## src/rtl/mips_ctrl_pkg.sv

```systemverilog
// Shared MIPS multicycle control definitions: FSM state codes, opcode/funct
// constants and ALUop/mux select codes (also consumed by the ALU control block).
package mips_ctrl_pkg;

  typedef enum logic [3:0] {
    S_FETCH     = 4'd0,
    S_DECODE    = 4'd1,
    S_MEM_ADDR  = 4'd2,
    S_MEM_READ  = 4'd3,
    S_MEM_WB    = 4'd4,
    S_MEM_WRITE = 4'd5,
    S_R_EXEC    = 4'd6,
    S_R_WB      = 4'd7,
    S_BRANCH    = 4'd8,
    S_JUMP      = 4'd9,
    S_I_EXEC    = 4'd10,
    S_I_WB      = 4'd11
  } state_e;

  localparam logic [5:0] OP_RTYPE = 6'b000000;
  localparam logic [5:0] OP_J     = 6'b000010;
  localparam logic [5:0] OP_BEQ   = 6'b000100;
  localparam logic [5:0] OP_ADDI  = 6'b001000;
  localparam logic [5:0] OP_ANDI  = 6'b001100;
  localparam logic [5:0] OP_LW    = 6'b100011;
  localparam logic [5:0] OP_SW    = 6'b101011;

  localparam logic [5:0] FUNCT_JR  = 6'b001000;
  localparam logic [5:0] FUNCT_ADD = 6'b100000;

  localparam logic [1:0] ALUOP_ADD   = 2'b00;
  localparam logic [1:0] ALUOP_SUB   = 2'b01;
  localparam logic [1:0] ALUOP_FUNCT = 2'b10;
  localparam logic [1:0] ALUOP_AND   = 2'b11;

  localparam logic [1:0] SRCB_REG    = 2'b00;
  localparam logic [1:0] SRCB_FOUR   = 2'b01;
  localparam logic [1:0] SRCB_IMM    = 2'b10;
  localparam logic [1:0] SRCB_IMM_SH = 2'b11;

  localparam logic [1:0] PCSRC_ALU    = 2'b00;
  localparam logic [1:0] PCSRC_ALUOUT = 2'b01;
  localparam logic [1:0] PCSRC_JUMP   = 2'b10;

  function automatic logic is_listed_op(input logic [5:0] op);
    logic listed;
    case (op)
      OP_RTYPE, OP_J, OP_BEQ, OP_ADDI, OP_ANDI, OP_LW, OP_SW: listed = 1'b1;
      default:                                                listed = 1'b0;
    endcase
    return listed;
  endfunction

endpackage

```

## src/rtl/mem_wait_timer.sv

```systemverilog
// Counts cycles spent waiting on memory; expired flags the configured limit.
module mem_wait_timer #(
  parameter int unsigned MEM_WAIT_MAX = 15
) (
  input  logic       clk,
  input  logic       rst_n,
  input  logic       clr,
  input  logic       en,
  output logic [7:0] count,
  output logic       expired
);

  localparam logic [7:0] LIMIT = 8'(MEM_WAIT_MAX);

  logic [7:0] count_q, count_d;

  // Next count: clear has priority over increment
  always_comb begin
    count_d = count_q;
    if (clr) begin
      count_d = 8'd0;
    end else if (en) begin
      count_d = count_q + 8'd1;
    end else begin
      count_d = count_q;
    end
  end

  // Counter register
  always_ff @(posedge clk or negedge rst_n) begin
    if (!rst_n) begin
      count_q <= 8'd0;
    end else begin
      count_q <= count_d;
    end
  end

  assign count   = count_q;
  assign expired = (count_q == LIMIT);

endmodule

```

## src/rtl/multicycle_control_unit.sv

```systemverilog
// Moore control FSM for the multicycle MIPS datapath with memory-wait timeout.
// Define MCU_ILLEGAL_OP_EN to add the sticky illegal_op output.
module multicycle_control_unit
  import mips_ctrl_pkg::*;
#(
  parameter int unsigned MEM_WAIT_MAX = 15
) (
  input  logic       clk,
  input  logic       rst_n,
  input  logic [5:0] opcode,
  input  logic [5:0] funct,
  input  logic       mem_ready,
  output logic [1:0] ALUop,
  output logic       PCWrite,
  output logic       PCWriteCond,
  output logic       IorD,
  output logic       MemRead,
  output logic       MemWrite,
  output logic       IRWrite,
  output logic       MemtoReg,
  output logic       RegDst,
  output logic       RegWrite,
  output logic       ALUSrcA,
  output logic [1:0] ALUSrcB,
  output logic [1:0] PCSource,
  output logic [3:0] state,
  output logic       mem_timeout
`ifdef MCU_ILLEGAL_OP_EN
  ,
  output logic       illegal_op
`endif
);

  state_e     state_q, state_d;
  logic       mem_timeout_q, mem_timeout_d;
  logic [7:0] wait_count_s;
  logic       expired_s, waiting_s, timeout_s, clr_s, en_s;

  assign waiting_s = (state_q == S_FETCH) || (state_q == S_MEM_READ) || (state_q == S_MEM_WRITE);
  // Completion in the expiry cycle wins, so timeout needs mem_ready low
  assign timeout_s = waiting_s && !mem_ready && expired_s;
  assign en_s      = waiting_s && !mem_ready && (wait_count_s != 8'hFF);
  assign clr_s     = (state_d != state_q) || timeout_s;

  mem_wait_timer #(.MEM_WAIT_MAX(MEM_WAIT_MAX)) u_wait_timer (
    .clk    (clk),
    .rst_n  (rst_n),
    .clr    (clr_s),
    .en     (en_s),
    .count  (wait_count_s),
    .expired(expired_s)
  );

  // Next-state selection
  always_comb begin
    state_d       = state_q;
    mem_timeout_d = timeout_s;
    case (state_q)
      S_FETCH:     state_d = mem_ready ? S_DECODE : S_FETCH;
      S_DECODE: begin
        case (opcode)
          OP_LW, OP_SW:     state_d = S_MEM_ADDR;
          OP_RTYPE:         state_d = S_R_EXEC;
          OP_BEQ:           state_d = S_BRANCH;
          OP_J:             state_d = S_JUMP;
          OP_ADDI, OP_ANDI: state_d = S_I_EXEC;
          default:          state_d = S_FETCH;
        endcase
      end
      S_MEM_ADDR: begin
        if (opcode == OP_LW) begin
          state_d = S_MEM_READ;
        end else if (opcode == OP_SW) begin
          state_d = S_MEM_WRITE;
        end else begin
          state_d = S_FETCH;
        end
      end
      S_MEM_READ: begin
        if (mem_ready) begin
          state_d = S_MEM_WB;
        end else if (timeout_s) begin
          state_d = S_FETCH;
        end else begin
          state_d = S_MEM_READ;
        end
      end
      S_MEM_WRITE: state_d = (mem_ready || timeout_s) ? S_FETCH : S_MEM_WRITE;
      S_R_EXEC:    state_d = (funct == FUNCT_JR) ? S_FETCH : S_R_WB;
      S_I_EXEC:    state_d = S_I_WB;
      default:     state_d = S_FETCH;
    endcase
  end

  // State and timeout pulse registers
  always_ff @(posedge clk or negedge rst_n) begin
    if (!rst_n) begin
      state_q       <= S_FETCH;
      mem_timeout_q <= 1'b0;
    end else begin
      state_q       <= state_d;
      mem_timeout_q <= mem_timeout_d;
    end
  end

  // Moore output decode; FETCH write strobes are qualified by reset
  always_comb begin
    ALUop       = ALUOP_ADD;
    PCWrite     = 1'b0;
    PCWriteCond = 1'b0;
    IorD        = 1'b0;
    MemRead     = 1'b0;
    MemWrite    = 1'b0;
    IRWrite     = 1'b0;
    MemtoReg    = 1'b0;
    RegDst      = 1'b0;
    RegWrite    = 1'b0;
    ALUSrcA     = 1'b0;
    ALUSrcB     = SRCB_REG;
    PCSource    = PCSRC_ALU;
    case (state_q)
      S_FETCH: begin
        MemRead = 1'b1;
        ALUSrcB = SRCB_FOUR;
        IRWrite = mem_ready && rst_n;
        PCWrite = mem_ready && rst_n;
      end
      S_DECODE:    ALUSrcB = SRCB_IMM_SH;
      S_MEM_ADDR: begin
        ALUSrcA = 1'b1;
        ALUSrcB = SRCB_IMM;
      end
      S_MEM_READ: begin
        MemRead = 1'b1;
        IorD    = 1'b1;
      end
      S_MEM_WB: begin
        RegWrite = 1'b1;
        MemtoReg = 1'b1;
      end
      S_MEM_WRITE: begin
        MemWrite = 1'b1;
        IorD     = 1'b1;
      end
      S_R_EXEC: begin
        ALUSrcA = 1'b1;
        ALUop   = ALUOP_FUNCT;
      end
      S_R_WB: begin
        RegWrite = 1'b1;
        RegDst   = 1'b1;
      end
      S_BRANCH: begin
        ALUSrcA     = 1'b1;
        ALUop       = ALUOP_SUB;
        PCWriteCond = 1'b1;
        PCSource    = PCSRC_ALUOUT;
      end
      S_JUMP: begin
        PCWrite  = 1'b1;
        PCSource = PCSRC_JUMP;
      end
      S_I_EXEC: begin
        ALUSrcA = 1'b1;
        ALUSrcB = SRCB_IMM;
        ALUop   = (opcode == OP_ANDI) ? ALUOP_AND : ALUOP_ADD;
      end
      S_I_WB:      RegWrite = 1'b1;
      default:     ALUop = ALUOP_ADD;
    endcase
  end

  assign state       = state_q;
  assign mem_timeout = mem_timeout_q;

`ifdef MCU_ILLEGAL_OP_EN
  logic illegal_op_q, illegal_op_d;

  // Sticky flag for opcodes DECODE does not recognise
  always_comb begin
    illegal_op_d = illegal_op_q;
    if ((state_q == S_DECODE) && !is_listed_op(opcode)) begin
      illegal_op_d = 1'b1;
    end else begin
      illegal_op_d = illegal_op_q;
    end
  end

  // Illegal-op register, cleared only by reset
  always_ff @(posedge clk or negedge rst_n) begin
    if (!rst_n) begin
      illegal_op_q <= 1'b0;
    end else begin
      illegal_op_q <= illegal_op_d;
    end
  end

  assign illegal_op = illegal_op_q;
`endif

endmodule

```

## config.mk

```make
export PLATFORM = ihp-sg13g2
export DESIGN_NAME = multicycle_control_unit
export DESIGN_NICKNAME = d
export VERILOG_FILES = /design/src/rtl/mips_ctrl_pkg.sv /design/src/rtl/mem_wait_timer.sv /design/src/rtl/multicycle_control_unit.sv
export SDC_FILE = /design/constraint.sdc
export NUM_CORES = 1
export LEC_CHECK = 0
export BUFFER_PORTS_ARGS = -buffer_cell sg13g2_buf_4
export CELL_PAD_IN_SITES_DETAIL_PLACEMENT = 1
export CELL_PAD_IN_SITES_GLOBAL_PLACEMENT = 1
export CORE_MARGIN = 35
export CORE_UTILIZATION = 41
export CTS_BUF_LIST = sg13g2_buf_8
export CTS_CLUSTER_DIAMETER = 100
export DETAILED_ROUTE_END_ITERATION = 12
export PLACE_DENSITY = 0.82
export SYNTH_ARGS = -nofsm -noshare
export SYNTH_HDL_FRONTEND = slang
export SYNTH_SLANG_ARGS = --single-unit
```

## constraint.sdc

```tcl
create_clock -name clk -period 1.6 [get_ports clk]
set_input_delay 0.08 -clock clk [delete_from_list [all_inputs] [get_ports clk]]
set_output_delay 0.08 -clock clk [all_outputs]
set_load 0.05 [all_outputs]
```

=== Word level (Yosys, flattened, before mapping) ===
Cells that the tools add are included.

* Input bits: 15
* Output and inout bits: 21
* Register bits: 13

* Muxes and demuxes: 25
* Reduce and logical (&&, ||, !) cells: 19
* Add/sub/neg operators: 1
* Equality and inequality tests: 21

{| class="wikitable"
|+ Operators by type and width
! kind !! count
|-
| 4-bit case mux with 7 select lines || 1
|-
| 4-bit case mux with 5 select lines || 1
|-
| 6-bit by 4-bit equality test with 1-bit output (second input constant) || 3
|-
| 4-bit by 3-bit equality test with 1-bit output (second input constant) || 4
|-
| 4-bit equality test (second input constant) || 4
|-
| 8-bit 2-to-1 mux || 2
|-
| 3-bit 2-to-1 mux || 5
|-
| 6-bit equality test (second input constant) || 2
|-
| 2-bit case mux with 3 select lines || 2
|-
| 1-bit 2-to-1 mux || 10
|-
| 2-bit OR reduction || 5
|-
| 8-bit by 1-bit adder with 8-bit output (second input constant) || 1
|-
| 4-bit by 2-bit equality test with 1-bit output (second input constant) || 2
|-
| 8-bit by 4-bit equality test with 1-bit output (second input constant) || 1
|-
| 8-bit != test (second input constant) || 1
|-
| 6-bit by 2-bit equality test with 1-bit output (second input constant) || 1
|-
| 6-bit by 3-bit equality test with 1-bit output (second input constant) || 1
|-
| 6-bit logical NOT || 1
|-
| 4-bit by 1-bit equality test with 1-bit output (second input constant) || 1
|-
| 1-bit logical AND || 4
|-
| 4-bit logical NOT || 1
|-
| 1-bit logical OR || 4
|-
| 2-bit 2-to-1 mux || 2
|-
| 4-bit != test || 1
|-
| other kinds (6) || 6
|}

=== Longest topological paths before layout ===
Gate-level depths: netlist of run 1.

* Depth after elaboration: 11
* Mapped depth: 8
* Gate-level depth less buffers: 6

=== Modules after synthesis ===
Synthesis of run 1 repeated with hierarchy kept, for this count alone.

* Cell total of the unflattened synthesis: 151
* Area total of the unflattened synthesis: 2019.3 um^2

{| class="wikitable"
|+ Modules (own cells, without submodules)
! module !! instances !! cells each !! area an instance (um^2) !! sequential area each (um^2)
|-
| multicycle_control_unit || 1 || 111 || 1304.4 || 244.9
|-
| mem_wait_timer || 1 || 40 || 714.9 || 391.9
|}

=== Worst setup path before layout of run 1 ===
Ideal clock, no wire load.

* Kind: register to register
* Start point: register state_q[0] (netlist: state[0])
* End point: register u_wait_timer.count_q[0] (netlist: u_wait_timer.count[0])
* Clock period less this slack: 1.787 ns
* Stages on the path, launching flop included: 8
* Required time: 1.460 ns
* Slack: -0.187 ns
* Data arrival time: 1.647 ns
* Library setup time: 0.140 ns
* Cell sequence: dfrbpq_1 -> buf_2 -> nand2b_1 -> nor2_1 -> nand3b_1 -> nand4_1 -> xnor2_1 -> nor4_1

* Cells in the longest elaborated chain, start to end: 11
* Elaborated cells between the ends (all ways): 21
* Those cells by class: eq/ne: 7; mux: 5; reduce/logical: 9

{| class="wikitable"
|+ RTL lines
! what !! RTL line !! RTL
|-
| start: declaration || multicycle_control_unit.sv:34 || <nowiki>state_e state_q, state_d;</nowiki>
|-
| start signal: assignment || multicycle_control_unit.sv:101 || <nowiki>state_q <= state_d;</nowiki>
|-
| 4-bit by 2-bit equality test with 1-bit output / 4-bit logical NOT (equally long branches) || multicycle_control_unit.sv:39, multicycle_control_unit.sv:58 ||
|-
| 1-bit logical OR (2 in a row) || multicycle_control_unit.sv:39 || <nowiki>assign waiting_s = (state_q == S_FETCH) || (state_q == S_MEM_READ) || (state_q == S_MEM_WRITE);</nowiki>
|-
| 1-bit logical AND (2 in a row) || multicycle_control_unit.sv:41 || <nowiki>assign timeout_s = waiting_s && !mem_ready && expired_s;</nowiki>
|-
| 2-bit 2-to-1 mux / 1-bit logical OR (equally long branches) || multicycle_control_unit.sv:82, multicycle_control_unit.sv:88 ||
|-
| 3-bit 2-to-1 mux, on equally long branches || multicycle_control_unit.sv:80, multicycle_control_unit.sv:88 ||
|-
| 4-bit case mux with 7 select lines (*) || multicycle_control_unit.sv:58 || <nowiki>case (state_q)</nowiki>
|-
| named net state_d[0] || multicycle_control_unit.sv:34 ||
|-
| 4-bit != test (*) || multicycle_control_unit.sv:43 || <nowiki>assign clr_s = (state_d != state_q) || timeout_s;</nowiki>
|-
| 1-bit logical OR (*) || multicycle_control_unit.sv:43 ||
|-
| 8-bit 2-to-1 mux / 2-bit nonzero test (equally long branches) || n/a ||
|-
| end signal: assignment || mem_wait_timer.sv:34 || <nowiki>count_q <= count_d;</nowiki>
|-
| end: declaration || mem_wait_timer.sv:15 || <nowiki>logic [7:0] count_q, count_d;</nowiki>
|}

Mark *: on every way through the listed nets, which the timed path passes. The rest lies on a longest branch.
A chain may end at the register's enable or synchronous reset.

=== Worst setup path after layout of run 1 ===
* Start point: register state_q[2] (netlist: state[2])
* End point: register u_wait_timer.count_q[2] (netlist: u_wait_timer.count[2])

* Cells in the longest elaborated chain, start to end: 11
* Elaborated cells between the ends (all ways): 21
* Those cells by class: eq/ne: 7; mux: 5; reduce/logical: 9

{| class="wikitable"
|+ RTL lines
! what !! RTL line
|-
| 4-bit by 2-bit equality test with 1-bit output / 4-bit logical NOT (equally long branches) || multicycle_control_unit.sv:39, multicycle_control_unit.sv:58
|-
| 1-bit logical OR (2 in a row) || multicycle_control_unit.sv:39
|-
| 1-bit logical AND || multicycle_control_unit.sv:41, multicycle_control_unit.sv:42
|-
| 1-bit logical AND || multicycle_control_unit.sv:41
|-
| 2-bit 2-to-1 mux / 1-bit logical OR (equally long branches) || multicycle_control_unit.sv:82, multicycle_control_unit.sv:88
|-
| 3-bit 2-to-1 mux, on equally long branches || multicycle_control_unit.sv:80, multicycle_control_unit.sv:88
|-
| 4-bit case mux with 7 select lines || multicycle_control_unit.sv:58
|-
| 4-bit != test || multicycle_control_unit.sv:43
|-
| 1-bit logical OR || multicycle_control_unit.sv:43
|-
| 8-bit 2-to-1 mux / 2-bit nonzero test (equally long branches) || n/a
|}

Several ways; a longest one is shown, not always the timed one.

==> metrics.md, run 1 <==
| Metric | Value |
|---|---|
| Outcome | complete, no violations |
| Net count after synthesis | 159 |
| Sequential fraction of the synthesis area | roughly 32% |
| Worst min path class | in2async |
| Crit Path Max Fanout | 5 |
| CTS tree | built |
| Layout fillers | 320 |
| Seq. cell area | 639 um2 |
| Max Fclk | 675 MHz |
| RSZ-0062 raised after global routing | no |
| Synth Area per Inst | around 14 um2 |
| Worst Skew | ~0.0012 ns |
| Reg-to-reg setup timing slack | about 0.12 ns |
| GPL Wtd Cong | about 0.48 |
| Boundary Pins | 36 |
| Placed inst area | 0.00252 mm2 |
| Setup TNS Final | 0 ns |
| Synth warn | 1 |
| Initial antenna violation count | 0 |
| Number of port buffers | 35 |
| CTS Sinks | 13 |
| Post-Layout Cell Count | 190 |
| Fin. Hold Viols | 0 |
| Site Rows | 17 |
| CTS H-tree lvls | 1 |
| Clock transition at the registers of the reported paths | roughly 0.030 ns |
| Minimum clock period | about 1.5 ns |
| Drt via density | 6.63 |
| Crit path required time | 1.58 ns |
| Setup crit start | state[2] |
| Fraction of power consumed by sequential logic | 53.8% |
| Final wirelength | 6130 um |
| Clk Latency, worst-skew pair | about 0.13 ns |
| Final Cycle Share | 92.6% |
| Rel. slew slack | 90.0% |
| Slowest cell on the critical path | nor4_2 |
| Vias in the first global route | 1256 |
| Routed WL per cell | 32.3 um |
| Overall routing resource usage | 4.19% |
| Initial drt markers | ~120 |
| Global-route wire length before repair | 9240 um |
| # diodes | 0 |
| Switching Share | a little under a quarter |
| Core Box Area | between 0.004 and 0.005 mm2 |
| Yosys top cell area share | 32.3% |
| WS Path Type | reg2reg |
| Slew at the pin closest to its max-slew limit | ~0.25 ns |
| Total grt overflow | 0 |
| Initial DRT Pass Iterations | 4 |
| Starting Density | between 40% and 50% |
| Chip width | about 140 um |
| Worst path arrival time | 1.46 ns |
| Crit path launch type | flip-flop |
| #FFs+latches synth | 13 |
| Setup violators final | 0 |
| N_taps | 0 |
| Power, Total | just under 900 uW |
| Max stage delay on crit path | 0.22 ns |
| Pwr dens | approximately 340 mW/mm2 |
| Syn Std Cell Area | 0.00197 mm2 |
| DIE HEIGHT | 139 um |
| Crit-path cells | buf_1 -> nand2b_1 -> mux2_1 -> nor4_2 -> nand3_1 -> xor2_1 -> nor4_1 |
| Max VDD drop | 1.79 mV |
| Area of the multi-input gates | 0.00126 mm2 |
| Leading area contributor after synthesis | dfrbpq_1 |
| Lkg Pwr | ~0.11 uW |
| Fraction of layout cells with a size suffix above 1 | 26.8% |
| Cell variety after synth | 30 |
| Maxcap violations | 0 |
| Gate Count Post-Synth | 144 |
| Clock power share | 24.4% |
| DIE AREA | between 0.015 and 0.02 mm2 |
| Pins over their fanout limit | 0 |
| Int Power | 683 uW |
| NetSw | just over 200 uW |
| Inst Count DP | 184 |
| Clock buffer depth | 2 |
| DRC errors left | 0 |
| Antenna-violating nets left | 0 |
| Fin nets | 206 |
| Reg-to-Reg End | u_wait_timer.count[2] |
| RR Startpoint | state[2] |
| Area Overhead vs Synth | 33.3% |
| Fin util | 59.2% |
| Clock root cell | buf_8 |
| Final-report max-slew violation count | 0 |
| Worst Setup End Kind | flip-flop |
| Most area-consuming cells after synthesis | dfrbpq_1, nor4_1, nor3_1 |
| Post-route cell area | roughly 0.0026 mm2 |
| Num CTS Buffers | 3 |
| HPWL Detailed | 5140 um |
| Pin count of the biggest net entering global routing | 9 |
| R2R depth | 7 |
| Comb power frac | 21.7% |
| Routed via count | 1259 |
==> cells by family (layout without fill, tap and decap cells) <==
family / Yosys count / after routing / synth area share [%]
compound gates: 21 / 21 / 10.1
xor+xnor: 8 / 8 / 5.89
mux: 2 / 2 / 1.84
simple gates: 88 / 88 / 44.9
flops: 13 / 13 / 32.3
buf+inv: 12 / 58 / 4.97
==> through the flow <==
step	setup WS [ns]	hold slack, ns
2_1_floorplan	-0.0113	0.150
3_3_place_gp	0.170	0.285
3_5_place_dp	0.102	0.293
4_1_cts	0.0876	0.162
5_1_grt	0.0109	0.160
6_report	0.119	0.163
==> layout make-up <==
class,count,area share (%)
Inverter,4,0.828
Clock buffer,3,2.69
Clock inverter,1,0.207
Timing Repair Buffer,50,24.1
Multi-Input combinational cell,119,47.9
Sequential cell,13,24.3
==> layout by cell type, fill, tap and decap left out, drive strengths merged <==
cell type / n
xnor2: 5
nor2: 10
and2: 4
mux2: 2
a21oi: 9
nand2: 10
nor2b: 7
nand3: 4
o21ai: 8
a21o: 1
or3: 3
nand3b: 1
and3: 2
nor4: 16
dfrbpq: 13
or2: 5
nand4: 1
inv: 5
buf: 53
a22oi: 3
and4: 5
nand2b: 8
xor2: 3
nor3: 12
==> timing repair <==
item                                    CTS  global route
endpoints found under the setup margin    0             8
hold buffers                              0             0
setup buffers                             0             2
gates resized for setup                   0             1
==> cells in the mapped netlist (all sizes together) <==
| cell | number |
|---|---|
| nand4 | 1 |
| nand2b | 8 |
| or2 | 5 |
| nor2b | 7 |
| mux2 | 2 |
| xor2 | 3 |
| inv | 4 |
| nor2 | 10 |
| and4 | 5 |
| xnor2 | 5 |
| a21o | 1 |
| nand3 | 4 |
| buf | 8 |
| a21oi | 9 |
| and3 | 2 |
| o21ai | 8 |
| dfrbpq | 13 |
| and2 | 4 |
| a22oi | 3 |
| nand2 | 10 |
| nor4 | 16 |
| nand3b | 1 |
| nor3 | 12 |
| or3 | 3 |
==> critical path, delay by kind of cell (launching register included) <==
| kind | cells | cell delay [ns] |
|---|---|---|
| mux | 1 | 0.19 |
| flops | 1 | 0.21 |
| xor+xnor | 1 | 0.12 |
| simple gates | 4 | 0.66 |
| buf+inv | 1 | 0.14 |
==> sequential cells by signal, indices dropped and copies added, names as in the netlist <==
register            flops
state                   4
u_wait_timer.count      8
mem_timeout             1
==> layer usage <==
metal	global-route usage, %	part of all wire [%]	vias up	wire (um)
Metal2	11.5	58	591	3570
Metal4	0	4.6	0	279
Metal5	0	0	-	0
Metal3	5.86	37	44	2280
Metal1	-	-	624	-
==> worst max path at each step <==
stage	endpoint	slack [ns]	cells past startpoint
5_1_grt	u_wait_timer.count[4]	0.01	7
6_report	u_wait_timer.count[2]	0.12	7
4_1_cts	u_wait_timer.count[6]	0.09	7
2_1_floorplan	RegWrite	-0.01	4
3_3_place_gp	u_wait_timer.count[6]	0.17	7
3_5_place_dp	u_wait_timer.count[6]	0.10	7
==> power groups by stage <==
stage / clock network [uW] / registers [uW] / logic [uW]
2_1_floorplan: 0 / 484 / 100
3_3_place_gp: 0 / 479 / 179
3_5_place_dp: 0 / 481 / 184
4_1_cts: 217 / 477 / 185
5_1_grt: 230 / 479 / 206
6_report: 217 / 477 / 193
No activity file was read; power rests on OpenSTA's default activity.
==> inputs of run 2 (changes only) <==
Settings changed: CTS_CLUSTER_SIZE set to 7, SETUP_SLACK_MARGIN set to 0.4.
==> run 2 against run 1 <==
Against the previous run: core utilization rose by 11 points; fmax up 1.6%; combinational power grew 37%; worst setup slack better by 0.023 ns; power grew 10%; sequential power increased by 1%; largest cell class unchanged.
==> metrics.md, run 2 (synthesis gave the netlist of run 1 again) <==
| Metric | Value |
|---|---|
| Pin count of the biggest net entering global routing | 9 |
| Initial antenna violation count | 0 |
| Antenna-violating nets left | 0 |
| Fraction of layout cells with a size suffix above 1 | 42.0% |
| Drt via density | 6.93 |
| Pins over their fanout limit | 0 |
| Pre-CTS WS | approximately 0.11 ns |
| Fin util | between 70% and 80% |
| Clock buffer depth | 2 |
| Most frequent cells in the layout | buf_1, buf_4, nor4_2 |
| Max FFs per register | 8 |
| Setup violators final | 0 |
| Clock transition at the registers of the reported paths | 0.03 ns |
| N_taps | 0 |
| Final wirelength | 8130 um |
| Site Rows | 17 |
| Post-Layout Cell Count | 224 |
| Chip width | 139 um |
| GPL Wtd Cong | approximately 0.52 |
| Final Cycle Share | 91.1% |
| Pwr dens | around 310 mW/mm2 |
| Initial drt markers | 109 |
| Crit Path Max Fanout | 7 |
| Routed WL per cell | approximately 36 um |
| Max Fclk | ~690 MHz |
| Worst Setup End Kind | flip-flop |
| Worst path arrival time | 1.44 ns |
| Starting Density | 44.4% |
| Num CTS Buffers | 3 |
| Initial DRT Pass Iterations | 4 |
| Crit path launch type | flip-flop |
| Overall routing resource usage | 4.75% |
| Most common cell after layout, fill and taps aside | buf_1 |
| Fin. Hold Viols | 0 |
| # diodes | 0 |
| Routed via count | 1552 |
| Boundary Pins | 36 |
| Slew at the pin closest to its max-slew limit | 0.223 ns |
| Clock root cell | buf_8 |
| Crit path required time | 1.59 ns |
| Lkg Pwr | 0.0788 uW |
| RSZ-0062 raised after global routing | yes |
| Number of port buffers | 35 |
| Core Box Area | 0.00444 mm2 |
| CTS Sinks | 13 |
| Inst Count DP | around 180 |
| Setup TNS Final | 0 ns |
| Outcome | complete, no violations |
| DRC errors left | 0 |
| Worst min path class | in2async |
| Total grt overflow | 0 |
| Clk Latency, worst-skew pair | roughly 0.13 ns |
| Final-report max-slew violation count | 0 |
| Maxcap violations | 0 |
| Fin nets | 240 |
| CTS tree | built |
| HPWL Detailed | 4860 um |
| WS Path Type | reg2reg |
| Global-route wire length before repair | 10400 um |
| DIE HEIGHT | 139 um |
| Max VDD drop | 3.48 mV |
| Power, Total | just under 1000 uW |
| DIE AREA | 0.0194 mm2 |
| Vias in the first global route | 1395 |
| CTS Hold Bufs | 0 |
| Minimum clock period | 1.46 ns |
| Final worst setup slack | 0.142 ns |
| Rel. slew slack | roughly 90% |
| Area Overhead vs Synth | 57.8% |
| CTS H-tree lvls | 1 |
| Worst Skew | 0.000708 ns |
[run 2: power by group]
group          switching (uW)  total, uW  internal [uW]
clock network            86.2        227            140
logic                     151        265            114
registers                17.5        484            466
[run 2: through the flow]
stage	hold WS [ns]	cell area [um2]
after floorplan	0.150	2040
after global placement	0.292	2510
after detailed placement	0.293	2510
after CTS	0.159	2900
after global routing	0.164	3110
final	0.160	3110
[run 2: worst paths after layout]
| kind | start | to | slack, ns | depth (start not counted) |
|---|---|---|---|---|
| min in group clk | mem_ready | mem_timeout | 0.16 | 2 |
| hold / removal | rst_n | u_wait_timer.count[2] | 0.16 | 1 |
| setup reg to reg | state[2] | u_wait_timer.count[6] | 0.14 | 7 |
| max in group asynchronous | rst_n | mem_timeout | 1.16 | 2 |
| hold reg to reg | u_wait_timer.count[3] | u_wait_timer.count[3] | 0.36 | 2 |
| setup / recovery | state[2] | u_wait_timer.count[6] | 0.14 | 7 |
[run 2: routing by layer]
metal	GRT usage [%]	vias to the layer above	routed length [um]
Metal5	0	-	0
Metal4	0.249	0	691
Metal3	7.31	99	3460
Metal2	12.0	765	3980
Metal1	-	688	-
[run 2: area by class of cell]
type / instances / area [um2]
Clock inverter: 1 / 5.44
Timing Repair Buffer: 84 / 924
Inverter: 4 / 25.4
Multi-Input combinational cell: 119 / 1430
Fill cell: 298 / 1330
Sequential cell: 13 / 655
Clock buffer: 3 / 70.8
[run 2: timing repair]
item                       4_1_cts  5_1_grt
setup buffers                   23       18
pin swaps                       17       16
setup endpoints to repair        9       12
gates resized for setup         27       13
[run 2: worst max-delay path, stage by stage (launching register included)]
cell and delay [ns]:
dfrbpq_2 0.23, nand2b_1 0.15, mux2_2 0.19, buf_1 0.09
nor3_2 0.12, and4_1 0.20, mux2_1 0.19, nor4_2 0.16
